## src/rtl/jtframe_romarb.sv

```systemverilog
`default_nettype none
// jtframe_romarb -- arbitrates per-slot ROM reads onto one SDRAM read port,
// keeping a one-entry (valid/tag/data) cache per slot.  Rev 1.0
module jtframe_romarb #(
   parameter int                  SLOTS   = 4,
   parameter int                  AW      = 18,
   parameter logic [SLOTS*22-1:0] OFFSETS = '0,
   parameter logic [SLOTS-1:0]    DW32    = '0,
   parameter int                  RR      = 0
) (
   input  logic                  clk,
   input  logic                  rst,
   input  logic                  downloading,
   input  logic [SLOTS-1:0]      slot_cs,
   input  logic [SLOTS*AW-1:0]   slot_addr,
   output logic [SLOTS-1:0]      slot_ok,
   output logic [SLOTS*32-1:0]   slot_dout,
   output logic                  sdram_req,
   output logic [21:0]           sdram_addr,
   input  logic                  sdram_ack,
   input  logic                  data_rdy,
   input  logic [31:0]           data_read,
   output logic                  refresh_en
);
   localparam int            IW        = (SLOTS > 1) ? $clog2(SLOTS) : 1;
   localparam logic [IW-1:0] LAST_SLOT = IW'(SLOTS - 1);

   typedef enum logic [1:0] {
      ST_IDLE      = 2'd0,
      ST_WAIT_ACK  = 2'd1,
      ST_WAIT_DATA = 2'd2
   } state_t;

   state_t          state_q, state_d;
   logic            req_q, req_d;
   logic [21:0]     addr_q, addr_d;
   logic [IW-1:0]   gnt_q, gnt_d;
   logic [IW-1:0]   last_q, last_d;
   logic            drop_q, drop_d;
   logic            fill;

   logic [SLOTS-1:0] valid_q;
   logic [21:0]      tag_q  [SLOTS];
   logic [31:0]      data_q [SLOTS];
   logic [21:0]      waddr  [SLOTS];
   logic [SLOTS-1:0] hit;
   logic [SLOTS-1:0] pend;
   logic             win_found;
   logic [IW-1:0]    win_idx;

   // 8-bit slots keep the whole 16-bit word so both bytes hit the same entry.
   for (genvar i = 0; i < SLOTS; i++) begin : g_slot
      logic [AW-1:0] a;
      logic [21:0]   off;
      assign a   = slot_addr[i*AW +: AW];
      assign off = OFFSETS[i*22 +: 22];
      if (DW32[i]) begin : g_dw32
         assign waddr[i]              = off + 22'({a, 1'b0});
         assign slot_dout[i*32 +: 32] = data_q[i];
      end else begin : g_dw8
         assign waddr[i]              = off + 22'(a[AW-1:1]);
         assign slot_dout[i*32 +: 32] = {24'd0, a[0] ? data_q[i][15:8] : data_q[i][7:0]};
      end
      assign hit[i]     = valid_q[i] && (tag_q[i] == waddr[i]);
      assign pend[i]    = slot_cs[i] && !hit[i];
      assign slot_ok[i] = slot_cs[i] && hit[i] && !downloading;
   end

   always_comb begin
      int j;
      win_found = 1'b0;
      win_idx   = '0;
      for (int k = 0; k < SLOTS; k++) begin
         j = k;
         if (RR != 0) begin
            j = int'(last_q) + 1 + k;
            if (j >= SLOTS) j = j - SLOTS;
         end
         if (!win_found && pend[j]) begin
            win_found = 1'b1;
            win_idx   = IW'(j);
         end
      end
   end

   always_comb begin
      state_d = state_q;
      req_d   = req_q;
      addr_d  = addr_q;
      gnt_d   = gnt_q;
      last_d  = last_q;
      drop_d  = drop_q | downloading;
      fill    = 1'b0;
      case (state_q)
         ST_IDLE: begin
            drop_d = 1'b0;
            if (win_found && !downloading) begin
               state_d = ST_WAIT_ACK;
               req_d   = 1'b1;
               addr_d  = waddr[win_idx];
               gnt_d   = win_idx;
               last_d  = win_idx;
            end
         end
         ST_WAIT_ACK: begin
            // A data_rdy coinciding with the ack belongs to no request of ours.
            if (sdram_ack) begin
               req_d   = 1'b0;
               state_d = ST_WAIT_DATA;
            end
         end
         ST_WAIT_DATA: begin
            if (data_rdy) begin
               fill    = !drop_d;
               state_d = ST_IDLE;
            end
         end
         default: state_d = ST_IDLE;
      endcase
   end

   always_ff @(posedge clk or posedge rst) begin
      if (rst) begin
         state_q <= ST_IDLE;
         req_q   <= 1'b0;
         addr_q  <= '0;
         gnt_q   <= '0;
         last_q  <= LAST_SLOT;
         drop_q  <= 1'b0;
      end else begin
         state_q <= state_d;
         req_q   <= req_d;
         addr_q  <= addr_d;
         gnt_q   <= gnt_d;
         last_q  <= last_d;
         drop_q  <= drop_d;
      end
   end

   always_ff @(posedge clk or posedge rst) begin
      if (rst) begin
         valid_q <= '0;
         for (int i = 0; i < SLOTS; i++) begin
            tag_q[i]  <= '0;
            data_q[i] <= '0;
         end
      end else if (downloading) begin
         valid_q <= '0;
      end else if (fill) begin
         valid_q[gnt_q] <= 1'b1;
         tag_q[gnt_q]   <= addr_q;
         data_q[gnt_q]  <= data_read;
      end
   end

   assign sdram_req  = req_q;
   assign sdram_addr = addr_q;
   assign refresh_en = rst || downloading || ((state_q == ST_IDLE) && (pend == '0));

endmodule
`default_nettype wire

```

## config.mk

```make
export PLATFORM = asap7
export DESIGN_NAME = jtframe_romarb
export DESIGN_NICKNAME = d
export VERILOG_FILES = /design/src/rtl/jtframe_romarb.sv
export SDC_FILE = /design/constraint.sdc
export NUM_CORES = 1
export LEC_CHECK = 0
export BUFFER_PORTS_ARGS = -buffer_cell BUFx3_ASAP7_75t_R
export CORE_ASPECT_RATIO = 1.5
export CORE_MARGIN = 1
export CORE_UTILIZATION = 59
export CORNER = TC
export CTS_CLUSTER_SIZE = 25
export DETAILED_ROUTE_END_ITERATION = 8
export PLACE_DENSITY_LB_ADDON = 0.12
export SLEW_MARGIN = 20
export SYNTH_ARGS = -nofsm -noshare
export SYNTH_HDL_FRONTEND = slang
export SYNTH_SLANG_ARGS = --single-unit
```

## constraint.sdc

```tcl
# times in ps, capacitances in fF
create_clock -name clk -period 670 [get_ports clk]
set_input_delay 67 -clock clk [delete_from_list [all_inputs] [get_ports clk]]
set_output_delay 67 -clock clk [all_outputs]
set_load 5 [all_outputs]
```

Word-level counts from Yosys, hierarchy flattened

Index checks and enable logic that the tools add are counted.

Register bits: 248
Word-level logic and storage cells: 109

Magnitude comparators: 5
Equality and inequality tests: 9
Multiplexer cells: 34
Bitwise gates (word level): 5
Reductions and logical operators: 42

Operator list:

| cell               | count |
|---|---|
| $bwmux 128         | 1 |
| $bwmux 88          | 1 |
| $eq 22x17->1       | 4 |
| $mux 22            | 3 |
| $demux 32 s2       | 1 |
| $bmux 22 s2        | 1 |
| $demux 22 s2       | 1 |
| $mux 32            | 1 |
| $mux 8             | 4 |
| $logic_and 1x1->1  | 23 |
| $mux 1             | 11 |
| $mux 2             | 5 |
| $logic_not 1->1    | 9 |
| $mux 4             | 2 |
| $ge 3x3->1 const B | 2 |
| $ne 2x2->1 const B | 3 |
| $not 2->3          | 2 |
| $pmux 2 s3         | 1 |
| $reduce_and 3->1   | 2 |
| $logic_not 4->1    | 1 |
| $or 4x4->4         | 1 |
| $reduce_and 2->1   | 2 |
| $reduce_bool 2->1  | 2 |
| $lt 2x3->1 const B | 1 |
| other kinds (10)   | 11 |

Depth between registers and ports, before layout

Gate-level depths: netlist of run 1.

Depth after elaboration: 18
Mapped depth: 10
Gate-level depth less buffers: 8

Worst setup path after synthesis of run 1

No wires, ideal clock.

Path kind: register to output
Start point: reg tag_q[72] (netlist bit)
End point: out refresh_en
Arrival: 294.4 ps
Required time: 603.0 ps
Path slack: 308.6 ps
Cell stages (with the launch flop): 8
Path buffers: 0
Cells stage by stage: DFFASRHQNx1 -> XOR2x2 -> AND5x2 -> AND4x2 -> AO21x2 -> AND2x4 -> AND4x2 -> OR3x1

Longest elaborated chain between the ends: 7

Ends and longest elaborated chain:

| what                            | line | source |
|---|---|---|
| start, declared                 | 43   | `logic [21:0] tag_q [SLOTS];` |
| start signal, assigned by index | 151  | `tag_q[gnt_q] <= addr_q;` |
| $eq 22x17->1                    | 64   | `assign hit[i] = valid_q[i] && (tag_q[i] == waddr[i]);` |
| $logic_and 1x1->1               | 64   |  |
| $logic_not 1->1                 | 65   | `assign pend[i] = slot_cs[i] && !hit[i];` |
| $logic_and 1x1->1               | 65   |  |
| $logic_not 4->1                 | 158  | `assign refresh_en = rst \|\| downloading \|\| ((state_q == ST_IDLE) && (pend == '0));` |
| $logic_and 1x1->1               | 158  |  |
| $logic_or 1x1->1                | 158  |  |
| end, declared                   | 23   | `output logic refresh_en` |

Every way passes these cells.

Worst setup path in the final report of run 1

Start point: reg tag_q[4] (netlist bit)
End point: out refresh_en

Same word-level chain as after synthesis.

==> results of run 1 <==
## routing by layer
layer	global-route usage [%]	wire, um
M7	0.244	7
M6	0	0
M5	5.38	198
M4	3.43	268
M3	29.4	1760
M2	23.5	903
## cell type report
| class | instances | area, um^2 | area share [%] |
|---|---|---|---|
| Clock buffer | 22 | 4.26 | 2.66 |
| Tap cell | 136 | 3.97 | 2.48 |
| Tie cell | 260 | 11.4 | 7.11 |
| Timing Repair Buffer | 160 | 14.6 | 9.09 |
| Multi-Input combinational cell | 577 | 61.8 | 38.6 |
| Inverter | 71 | 3.15 | 1.97 |
| Clock inverter | 7 | 0.627 | 0.392 |
| Sequential cell | 159 | 60.3 | 37.7 |
## power by group
| part | internal (W) | leakage, nW | switching, W | total, W |
|---|---|---|---|---|
| clock network | 0.000136 | 7.07 | 0.000110 | 0.000245 |
| logic | 0.000265 | 84.6 | 0.000257 | 0.000521 |
| registers | 0.000402 | 30.0 | 0.0000702 | 0.000472 |
## cell usage after synthesis, types with 5 or more instances
library cell / count / area (um^2)
AND3x1: 6 / 0.525
NAND2x1: 151 / 13.2
OA21x2: 191 / 19.5
NOR2x1: 8 / 0.700
AO211x2: 14 / 3.27
DFFASRHQNx1: 159 / 60.3
OR2x2: 33 / 2.89
BUFx2: 143 / 10.4
AO32x1: 14 / 1.63
AND2x2: 31 / 2.71
AOI21x1: 7 / 0.816
INVx1: 71 / 3.11
AND4x1: 11 / 1.12
AOI22x1: 5 / 0.729
XOR2x2: 30 / 4.81
XNOR2x1: 10 / 1.75
AO21x1: 20 / 1.75
## worst max-delay path, cell delays in order, from the launching register on
cell and delay [ps]:
DFFASRHQNx1 70, XNOR2x1 27, OR5x1 47, OR4x1 45, OA21x2 33, NOR2x1 18
AND4x2 39, OR3x1 20, BUFx3 24
## state kept, by name (all words and copies together) (netlist names)
register,cells
gnt_q,2
sdram_req,1
data_q,64
tag_q,68
sdram_addr,17
state_q,2
valid_q,4
drop_q,1
## path summary, 6_finish.rpt
check | slack, ps | from | to
worst min register to register | 57 | sdram_addr[13]$_DFFE_PP0P_ | sdram_addr[13]$_DFFE_PP0P_
worst max-delay path | 193 | tag_q[4]$_DFFE_PP0P_ | refresh_en
min in group asynchronous | 19 | rst | tag_q[14]$_DFFE_PP0P_
worst max register to register | 228 | state_q[1]$_DFFE_PP0P_ | tag_q[33]$_DFFE_PP0P_
max in group asynchronous | 493 | rst | data_q[73]$_DFFE_PP0P_
worst min-delay path | 8 | data_rdy | state_q[1]$_DFFE_PP0P_
## stage by stage
stage          power, W  cells
5_1_grt         0.00127   1392
3_5_place_dp   0.000995   1359
2_1_floorplan  0.000898   1217
6_report        0.00124   1392
3_3_place_gp   0.000990   1359
4_1_cts         0.00124   1389
## logic make-up after synthesis
kind of cell	count (synthesis)
flip-flops	159
buffers and inverters	221
XOR/XNOR	44
AO/OA/AOI/OAI	271
other	2
AND/OR/NAND/NOR	262
==> run summary, run 1 <==
Top-level I/O count -> 269
Setup TNS -> 0 ps
Worst skew pair latency -> 86 ps
Complex-gate fraction of the synthesized area -> 22.4%
Number of fill cells in the layout -> 1326
Die area -> 298 um^2
Core footprint -> 227 um^2
Pin count of the biggest net entering global routing -> 85
Post-synth cell types -> 42
Post-Route Utilization -> 70.5%
Most frequent cells in the layout -> 191 x OA21x2, 159 x DFFASRHQNx1, 159 x TIEHIx1
DR vias/cell -> 6.79
Horiz. Die Dim -> 14.4 um
Worst Tran Pin Value -> 233 ps
Setup crit start kind -> flop
Num CTS Buffers -> 17
Die height -> 20.6 um
PortBufs -> 151
Area growth from synthesis to layout -> 17.0%
GPL Wtd Cong -> 0.598
Simple-Gate Fraction of Synth Area -> 17.5%
H-tree levels -> 4
Ys Warns -> 1
Worst vdd ir -> 2.27 mV
Status -> complete, no violations
Maximum buffer depth of the clock tree -> 2
Slack of the critical path -> 193 ps
Leakage dissipation -> 122 nW
Total Nets Final -> 1359
Setup violators final -> 0
Final period utilization -> 71.3%
Setup WS pre-CTS -> 202 ps
Most frequently used flop master after synthesis -> DFFASRHQNx1
Achievable Freq -> 2.09 GHz
Total gr overflow -> 0
Flops & latches, synth -> 159
Post-synthesis sequential area ratio -> 44.1%
Initial Util -> 60.2%
Post-DP HPWL -> 2430 um
Adder-cell share of the synthesized area -> 0%
CP arrival -> 410 ps
Max Cap Violations -> 0
Critical path fanouts, max -> 3
First-pass GRT wire length -> 4700 um
Worst Skew -> 5.88 ps
R2R cell count -> 7
XOR/XNOR Fraction of Synth Area -> 5.27%
Required time of the worst setup path -> 603 ps
Gr usage total -> 12.8%
CTS tree -> built
Post-CTS Setup Bufs -> 0
Hold-fix buffers at CTS -> 1
DR iter-0 viols -> 229
Diode count -> 0
WS Path Type -> reg2out
CTS clk-pin slew, worst paths -> 18 ps
Clock Tree Root -> BUFx4
Final hold violation count -> 0
Area post-placement -> 154 um^2
Row count -> 68
Max Slew Vio Count -> 0
Design Area, Final -> 160 um^2
Setup crit end kind -> output pin
Slew HR -> 27.2%
Mapped Cells -> 959
Asr flop ratio synth -> 100%
Final ANT Viol Nets -> 0
Hold Path Class -> in2reg
Syn Area/Cell -> 0.143 um^2
Post_cts resized -> 0
DRC violations left -> 0
Routed len/inst -> 2.26 um
PD cells -> 7740 nW/um^2
Vias in the first global route -> 8648
Routed via count -> 9446
Unrepaired setup endpoints after global routing -> no
Final WL -> 3140 um
Pre-antenna DRT Iters -> 4
Post-Syn Area -> 137 um^2
Hold Crit Depth -> 3
Share of layout cells above drive strength 1 -> 40.6%
Worst hold margin -> 7.58 ps
Tmin final -> 477 ps
Main combinational cell family by area after synthesis -> compound AO/OA/AOI/OAI gates
Commonest non-fill, non-tap cell in the layout -> OA21x2
Number of sinks driven by the clock tree -> 159
Power figures use the tool's default switching activity.
==> run 2: changes to the inputs <==
--- a/config.mk
+++ b/config.mk
@@ -8,7 +8,7 @@
 export BUFFER_PORTS_ARGS = -buffer_cell BUFx3_ASAP7_75t_R
 export CORE_ASPECT_RATIO = 1.5
 export CORE_MARGIN = 1
-export CORE_UTILIZATION = 59
+export CORE_UTILIZATION = 50
 export CORNER = TC
 export CTS_CLUSTER_SIZE = 25
 export DETAILED_ROUTE_END_ITERATION = 8
==> constraint.sdc (replaced) <==
# times in ps, capacitances in fF
create_clock -name clk -period 425 [get_ports clk]
set_input_delay 42.5 -clock clk [delete_from_list [all_inputs] [get_ports clk]]
set_output_delay 42.5 -clock clk [all_outputs]
set_load 5 [all_outputs]
==> run 2 against run 1 <==
The flow now finishes with violations (setup timing). Via count is 4.0% higher. Worst setup slack worse by 200 ps. Die area is 16% higher. Clock skew is 1.5 ps higher. Register-to-register slack worse by 220 ps. Clock power is 60% higher. Combinational power is 66% higher. Critical endpoint unchanged. Hold slack worse by 4.0 ps.
==> run summary, run 2 (synthesized netlist as in run 1, its figures left out) <==
Slew HR -> 51.9% (+25 points)
Worst reg2reg endpoint -> sdram_addr[8]$_DFFE_PP0P_
Die height -> 22.3 um (+7.8%)
Most frequent cells in the layout -> 191 x OA21x2, 176 x BUFx3, 159 x DFFASRHQNx1, 159 x TIEHIx1, 151 x NAND2x1
Vias in the first global route -> 9228 (+6.7%)
R2R cell count -> 11 (+4)
DR iter-0 viols -> 127 (-45%)
Worst-case hold path end point -> sdram_addr[4]$_DFFE_PP0P_
Final period utilization -> 103%
Final ANT Viol Nets -> 0 (unchanged)
Achievable Freq -> 2.29 GHz
Clock Tree Root -> BUFx4
Pin count of the biggest net entering global routing -> 76 (-11%)
CTS clk-pin slew, worst paths -> 17 ps (about the same)
Gr usage total -> 12.2% (-0.58 points)
Number of sinks driven by the clock tree -> 159 (unchanged)
DRC violations left -> 0 (unchanged)
Routed len/inst -> 2.31 um (+2.6%)
GPL Wtd Cong -> 0.606 (+1.2%)
Setup crit start kind -> flop
Share of layout cells above drive strength 1 -> 45.2% (+4.6 points)
Required time of the worst setup path -> 383 ps (-220 ps)
Number of fill cells in the layout -> 1536 (+16%)
Finished Layout Cells -> 1509 (+8.4%)
Status -> finished, violations left
Final hold violation count -> 0 (unchanged)
Setup violators final -> 1 (+1)
Die area -> 345 um^2 (+16%)
CP arrival -> 394 ps (-17 ps)
Worst vdd ir -> 3.32 mV (+46%)
Row count -> 74 (+8.8%)
Core footprint -> 269 um^2 (+18%)
Unrepaired setup endpoints after global routing -> yes
Worst skew pair latency -> 88 ps (+2 ps)
CTS tree -> built
Total Nets Final -> 1461 (+7.5%)
Initial Util -> 50.9% (-9.3 points)
Hold Path Class -> in2reg
Worst R2R Setup Slack -> 10 ps (-218 ps)
Max Cap Violations -> 0 (unchanged)
Diode count -> 0 (unchanged)
Post-Place Cells -> 1377 (+1.3%)
Maximum buffer depth of the clock tree -> 2 (unchanged)
First-pass GRT wire length -> 5190 um (+10%)
Worst Tran Pin Value -> 154 ps (-79.0 ps)
Horiz. Die Dim -> 15.5 um (+7.4%)
Final WL -> 3490 um (+11%)
H-tree levels -> 4 (unchanged)
WS Path Type -> reg2out
Failing checks -> setup timing
Post-DP HPWL -> 2560 um (+5.7%)
Critical path fanouts, max -> 2 (-1)
Setup TNS -> -11.0 ps (-11.0 ps)
PortBufs -> 151 (unchanged)
Leakage dissipation -> 130 nW (+7.1%)
Hold Crit Depth -> 4 (+1)
Total gr overflow -> 0 (unchanged)
Worst Hold Launch -> slot_addr[59]
DR vias/cell -> 6.51 (-4.1%)
Most flops, register -> tag_q
Num CTS Buffers -> 17 (unchanged)
Routed via count -> 9822 (+4.0%)
Area growth from synthesis to layout -> 23.1%
PD cells -> 11900 nW/um^2 (+54%)
Tmin final -> 436 ps
Setup crit end kind -> output pin
Max Slew Vio Count -> 0 (unchanged)
Reg-to-Reg Start -> tag_q[48]$_DFFE_PP0P_
Commonest non-fill, non-tap cell in the layout -> OA21x2
Max FFs per register -> 68 (unchanged)
Top-level I/O count -> 269 (unchanged)
Worst Skew -> 7.36 ps (+1.48 ps)
Pre-antenna DRT Iters -> 4 (unchanged)
Slack of the critical path -> -11.0 ps (-204 ps)
run 2: cell count changes in the layout (fill, tap and decap cells not counted), sizes merged:
cell / previous run / this run
BUF: 182 / 286
NOR2: 9 / 10
run 2: per-layer routing:
metal | wire (um) | vias to the layer above | part of all wire [%] | track usage [%]
M1 | - | 3576 | - | -
M2 | 1050 | 5478 | 30 | 22.3
M3 | 1980 | 616 | 57 | 28.4
M4 | 285 | 152 | 8.2 | 3.64
M5 | 179 | 0 | 5.1 | 4.45
M6 | 0 | 0 | 0 | 0
M7 | 0 | - | 0 | 0
run 2: timing repair:
| action | 4_1_cts | 5_1_grt |
|---|---|---|
| gates resized for setup | 1 | 1 |
| pin swaps | 9 | 17 |
| endpoints found under the hold margin | 139 | 25 |
| hold buffers | 60 | 18 |
| gates cloned | 0 | 1 |
| setup buffers | 13 | 8 |
| endpoints found under the setup margin | 1 | 5 |
run 2: metrics by stage:
| stage | hold WS [ps] | setup WS (ps) | power, W | util [%] | instance area, um^2 |
|---|---|---|---|---|---|
| floorplan | 51.7 | 74.6 | 0.00141 | - | 148 |
| global placement | 56.7 | 37.0 | 0.00157 | 57.9 | 156 |
| detailed placement | 57.4 | 34.6 | 0.00158 | 57.9 | 156 |
| CTS | 0.0787 | -17.8 | 0.00199 | 61.9 | 166 |
| global route | 0.340 | -22.9 | 0.00206 | 62.7 | 168 |
| finish | 3.61 | -11.0 | 0.00200 | 62.7 | 168 |
run 2: final cells by class:
cell class / count / area (um^2) / share of cell area, %
Clock buffer: 25 / 4.46 / 2.65
Clock inverter: 7 / 0.627 / 0.372
Inverter: 71 / 3.15 / 1.87
Multi-Input combinational cell: 578 / 62.0 / 36.8
Sequential cell: 159 / 60.3 / 35.8
Tap cell: 148 / 4.32 / 2.56
Tie cell: 260 / 11.4 / 6.76
Timing Repair Buffer: 261 / 22.1 / 13.1
run 2: power breakdown:
group / total, W / switching (W) / internal (W)
combinational: 0.000865 / 0.000422 / 0.000443
sequential: 0.000742 / 0.000109 / 0.000633
clock: 0.000393 / 0.000175 / 0.000218
total: 0.00200 / 0.000705 / 0.00130
run 2: worst max-delay path by stage:
stage                           from                   endpoint  slack [ps]
3_3_place_gp   tag_q[31]$_DFFE_PP0P_  sdram_addr[7]$_DFFE_PP0P_          37
4_1_cts        tag_q[80]$_DFFE_PP0P_                 refresh_en         -18
6_report       tag_q[48]$_DFFE_PP0P_                 refresh_en         -11
3_5_place_dp   tag_q[31]$_DFFE_PP0P_  sdram_addr[7]$_DFFE_PP0P_          35
2_1_floorplan  tag_q[72]$_DFFE_PP0P_  sdram_addr[0]$_DFFE_PP0P_          75
5_1_grt         tag_q[2]$_DFFE_PP0P_                 refresh_en         -23
run 2: worst max-delay path, stage by stage (launching register included):
cell and delay [ps]:
DFFASRHQNx1 65, XOR2x2 40, AND4x1 31, AND4x1 37, AO31x2 30, AND2x4 23, AND4x2 37, OR3x1 18
BUFx3 23
==> run 3: changes to the inputs <==
--- a/config.mk
+++ b/config.mk
@@ -5,10 +5,11 @@
 export SDC_FILE = /design/constraint.sdc
 export NUM_CORES = 1
 export LEC_CHECK = 0
+export ABC_CLOCK_PERIOD_IN_PS = 425
 export BUFFER_PORTS_ARGS = -buffer_cell BUFx3_ASAP7_75t_R
 export CORE_ASPECT_RATIO = 1.5
 export CORE_MARGIN = 1
-export CORE_UTILIZATION = 50
+export CORE_UTILIZATION = 40
 export CORNER = TC
 export CTS_CLUSTER_SIZE = 25
 export DETAILED_ROUTE_END_ITERATION = 8
==> run 3 against run 2 <==
The run still ends with setup timing unresolved. Utilization down 13 points. Largest cell class unchanged. Sequential power about the same. Maximum frequency up 0.45%. Clock power up 31%. Clock skew down 0.063 ps. Via count down 2.1%. Wire length up 2.2%. Non-clock buffer count down 44. Worst setup slack better by 2.0 ps.
==> run summary, run 3 (synthesized netlist as in run 1, its figures left out) <==
Status -> finished, violations left
Failing checks -> setup timing
Vias in the first global route -> 8671 (-6.0%)
Max Cap Violations -> 0 (unchanged)
Slowest stage delay, CP -> 69 ps (+5 ps)
DR WL M4 -> 300 um (+5.3%)
Hold Path Class -> in2reg
Worst Tran Pin Value -> 209 ps (+55.1 ps)
Worst vdd ir -> 4.55 mV (+37%)
Max FFs per register -> 68 (unchanged)
Diode count -> 0 (unchanged)
Final WL -> 3570 um (+2.2%)
Post-DP HPWL -> 2690 um (+5.0%)
DRC violations left -> 0 (unchanged)
Tmin final -> 434 ps (-1.97 ps)
DR vias/cell -> 6.49 (-0.32%)
Achievable Freq -> 2.30 GHz (+0.45%)
Final period utilization -> 102% (-0.46 points)
Post-Place Cells -> 1400 (+1.7%)
Routed len/inst -> 2.41 um (+4.0%)
Maximum buffer depth of the clock tree -> 2 (unchanged)
Critical-path cell list -> AND2x2 -> OR5x1 -> OR4x1 -> OA21x2 -> NOR2x2 -> AND4x2 -> OR3x1 -> BUFx3
First-pass GRT wire length -> 5150 um (-0.67%)
PD cells -> 12600 nW/um^2 (+6.4%)
Gr usage total -> 10.2% (-1.9 points)
CTS tree -> built
Total Nets Final -> 1416 (-3.1%)
Most flops, register -> tag_q
Clock Tree Root -> BUFx8
Top-level I/O count -> 269 (unchanged)
Worst hold margin -> 4.67 ps (+1.07 ps)
Row count -> 83 (+12%)
PortBufs -> 151 (unchanged)
CP arrival -> 392 ps (-2 ps)
Setup crit end kind -> output pin
Number of fill cells in the layout -> 1836 (+20%)
GPL Wtd Cong -> 0.579 (-4.4%)
Leakage dissipation -> 132 nW (+1.0%)
H-tree levels -> 4 (unchanged)
Finished Layout Cells -> 1482 (-1.8%)
WS Path Type -> reg2out
M3 wire len -> 1960 um (-0.76%)
Slack of the critical path -> -9.08 ps (+1.97 ps)
Crit-path slowest cell -> DFFASRHQNx1
Unrepaired setup endpoints after global routing -> yes
DR iter-0 viols -> 117 (-7.9%)
Die height -> 24.6 um (+11%)
Total gr overflow -> 0 (unchanged)
Most frequent cells in the layout -> 191 x OA21x2, 184 x BUFx3, 159 x DFFASRHQNx1, 159 x TIEHIx1, 151 x NAND2x1
Worst skew pair latency -> 80 ps (-8 ps)
Required time of the worst setup path -> 383 ps (about the same)
Setup crit start kind -> flop
Final hold violation count -> 0 (unchanged)
CTS clk-pin slew, worst paths -> 15 ps (-2 ps)
Horiz. Die Dim -> 17.1 um (+10%)
Pin count of the biggest net entering global routing -> 79 (+3.9%)
Pre-antenna DRT Iters -> 4 (unchanged)
Final ANT Viol Nets -> 0 (unchanged)
Pwr Total -> 0.00212 W (+6.0%)
Area growth from synthesis to layout -> 22.6%
Slew HR -> 34.6% (-17 points)
Commonest non-fill, non-tap cell in the layout -> OA21x2
Critical path fanouts, max -> 3 (+1)
Number of sinks driven by the clock tree -> 159 (unchanged)
M2 WL -> 1180 um (+12%)
Routed via count -> 9615 (-2.1%)
Num CTS Buffers -> 17 (unchanged)
Die area -> 421 um^2 (+22%)
Share of layout cells above drive strength 1 -> 43.4% (-1.8 points)
Worst Skew -> 7.30 ps (-0.0626 ps)
Setup violators final -> 1 (unchanged)
Max Slew Vio Count -> 0 (unchanged)
Initial Util -> 40.5% (-10 points)
Core footprint -> 338 um^2 (+26%)
## run 3: changes by cell type in the layout (fill, tap and decap cells not counted), moves of 2 or more
| cell | delta |
|---|---|
| BUFx10 | -17 |
| INVx5 | +3 |
| BUFx2 | -57 |
| BUFx3 | +8 |
| BUFx6f | +4 |
| BUFx16f | +16 |
| INVx4 | +2 |
## run 3: path summary, 6_finish.rpt
kind	from	end	slack, ps	cells past startpoint
max in group asynchronous	rst	tag_q[38]$_DFFE_PP0P_	263	4
hold / removal	slot_addr[11]	sdram_addr[10]$_DFFE_PP0P_	5	4
min in group asynchronous	rst	tag_q[7]$_DFFE_PP0P_	10	3
setup / recovery	tag_q[6]$_DFFE_PP0P_	refresh_en	-9	8
hold reg to reg	sdram_addr[13]$_DFFE_PP0P_	sdram_addr[13]$_DFFE_PP0P_	56	1
setup reg to reg	tag_q[1]$_DFFE_PP0P_	sdram_addr[15]$_DFFE_PP0P_	20	9
## run 3: worst max-delay path, delay by kind of cell, from the launching register on
kind                   cells  cell delay, ps
and+or+nand+nor            6             183
DFF                        1              69
AOI/OAI and AO/OA          1              33
buffers and inverters      1              24
## run 3: layout make-up
cell class	instances	area, um^2	share of cell area (%)
sequential	159	60.3	35.9
tie	260	11.4	6.78
clock inverter	11	0.991	0.591
inverter	71	3.15	1.88
clock buffer	21	6.01	3.58
multi-input combinational	577	61.9	36.9
timing repair buffer	217	19.2	11.4
tap	166	4.84	2.89
## run 3: repair_timing
action / in CTS / in global routing
hold buffers: 23 / 1
hold endpoints to repair: 63 / 7
endpoints found under the setup margin: 1 / 1
pin swaps: 11 / 1
setup buffers: 16 / 10
gates resized for setup: 1 / 0
## run 3: per-stage QoR
step,setup TNS [ps],setup slack [ps],cell area [um^2],utilization (%)
detailed placement,0,37.3,157,46.4
CTS,-12.0,-12.0,167,49.4
global placement,0,39.1,157,46.4
floorplan,0,74.6,148,-
global route,-17.2,-17.2,168,49.7
finish,-9.08,-9.08,168,49.7
## run 3: per-layer routing
metal / share of wire, % / vias up / global-route usage, %
M1: - / 3486 / -
M2: 33 / 5455 / 20.1
M7: 0 / - / 0
M6: 0 / 0 / 0
M3: 55 / 561 / 23.2
M5: 3.6 / 0 / 2.87
M4: 8.4 / 113 / 3.39
## run 3: power by group
part	switching, W	total (W)	internal (W)
clock	0.000207	0.000516	0.000309
combinational	0.000422	0.000863	0.000441
sequential	0.000106	0.000741	0.000635
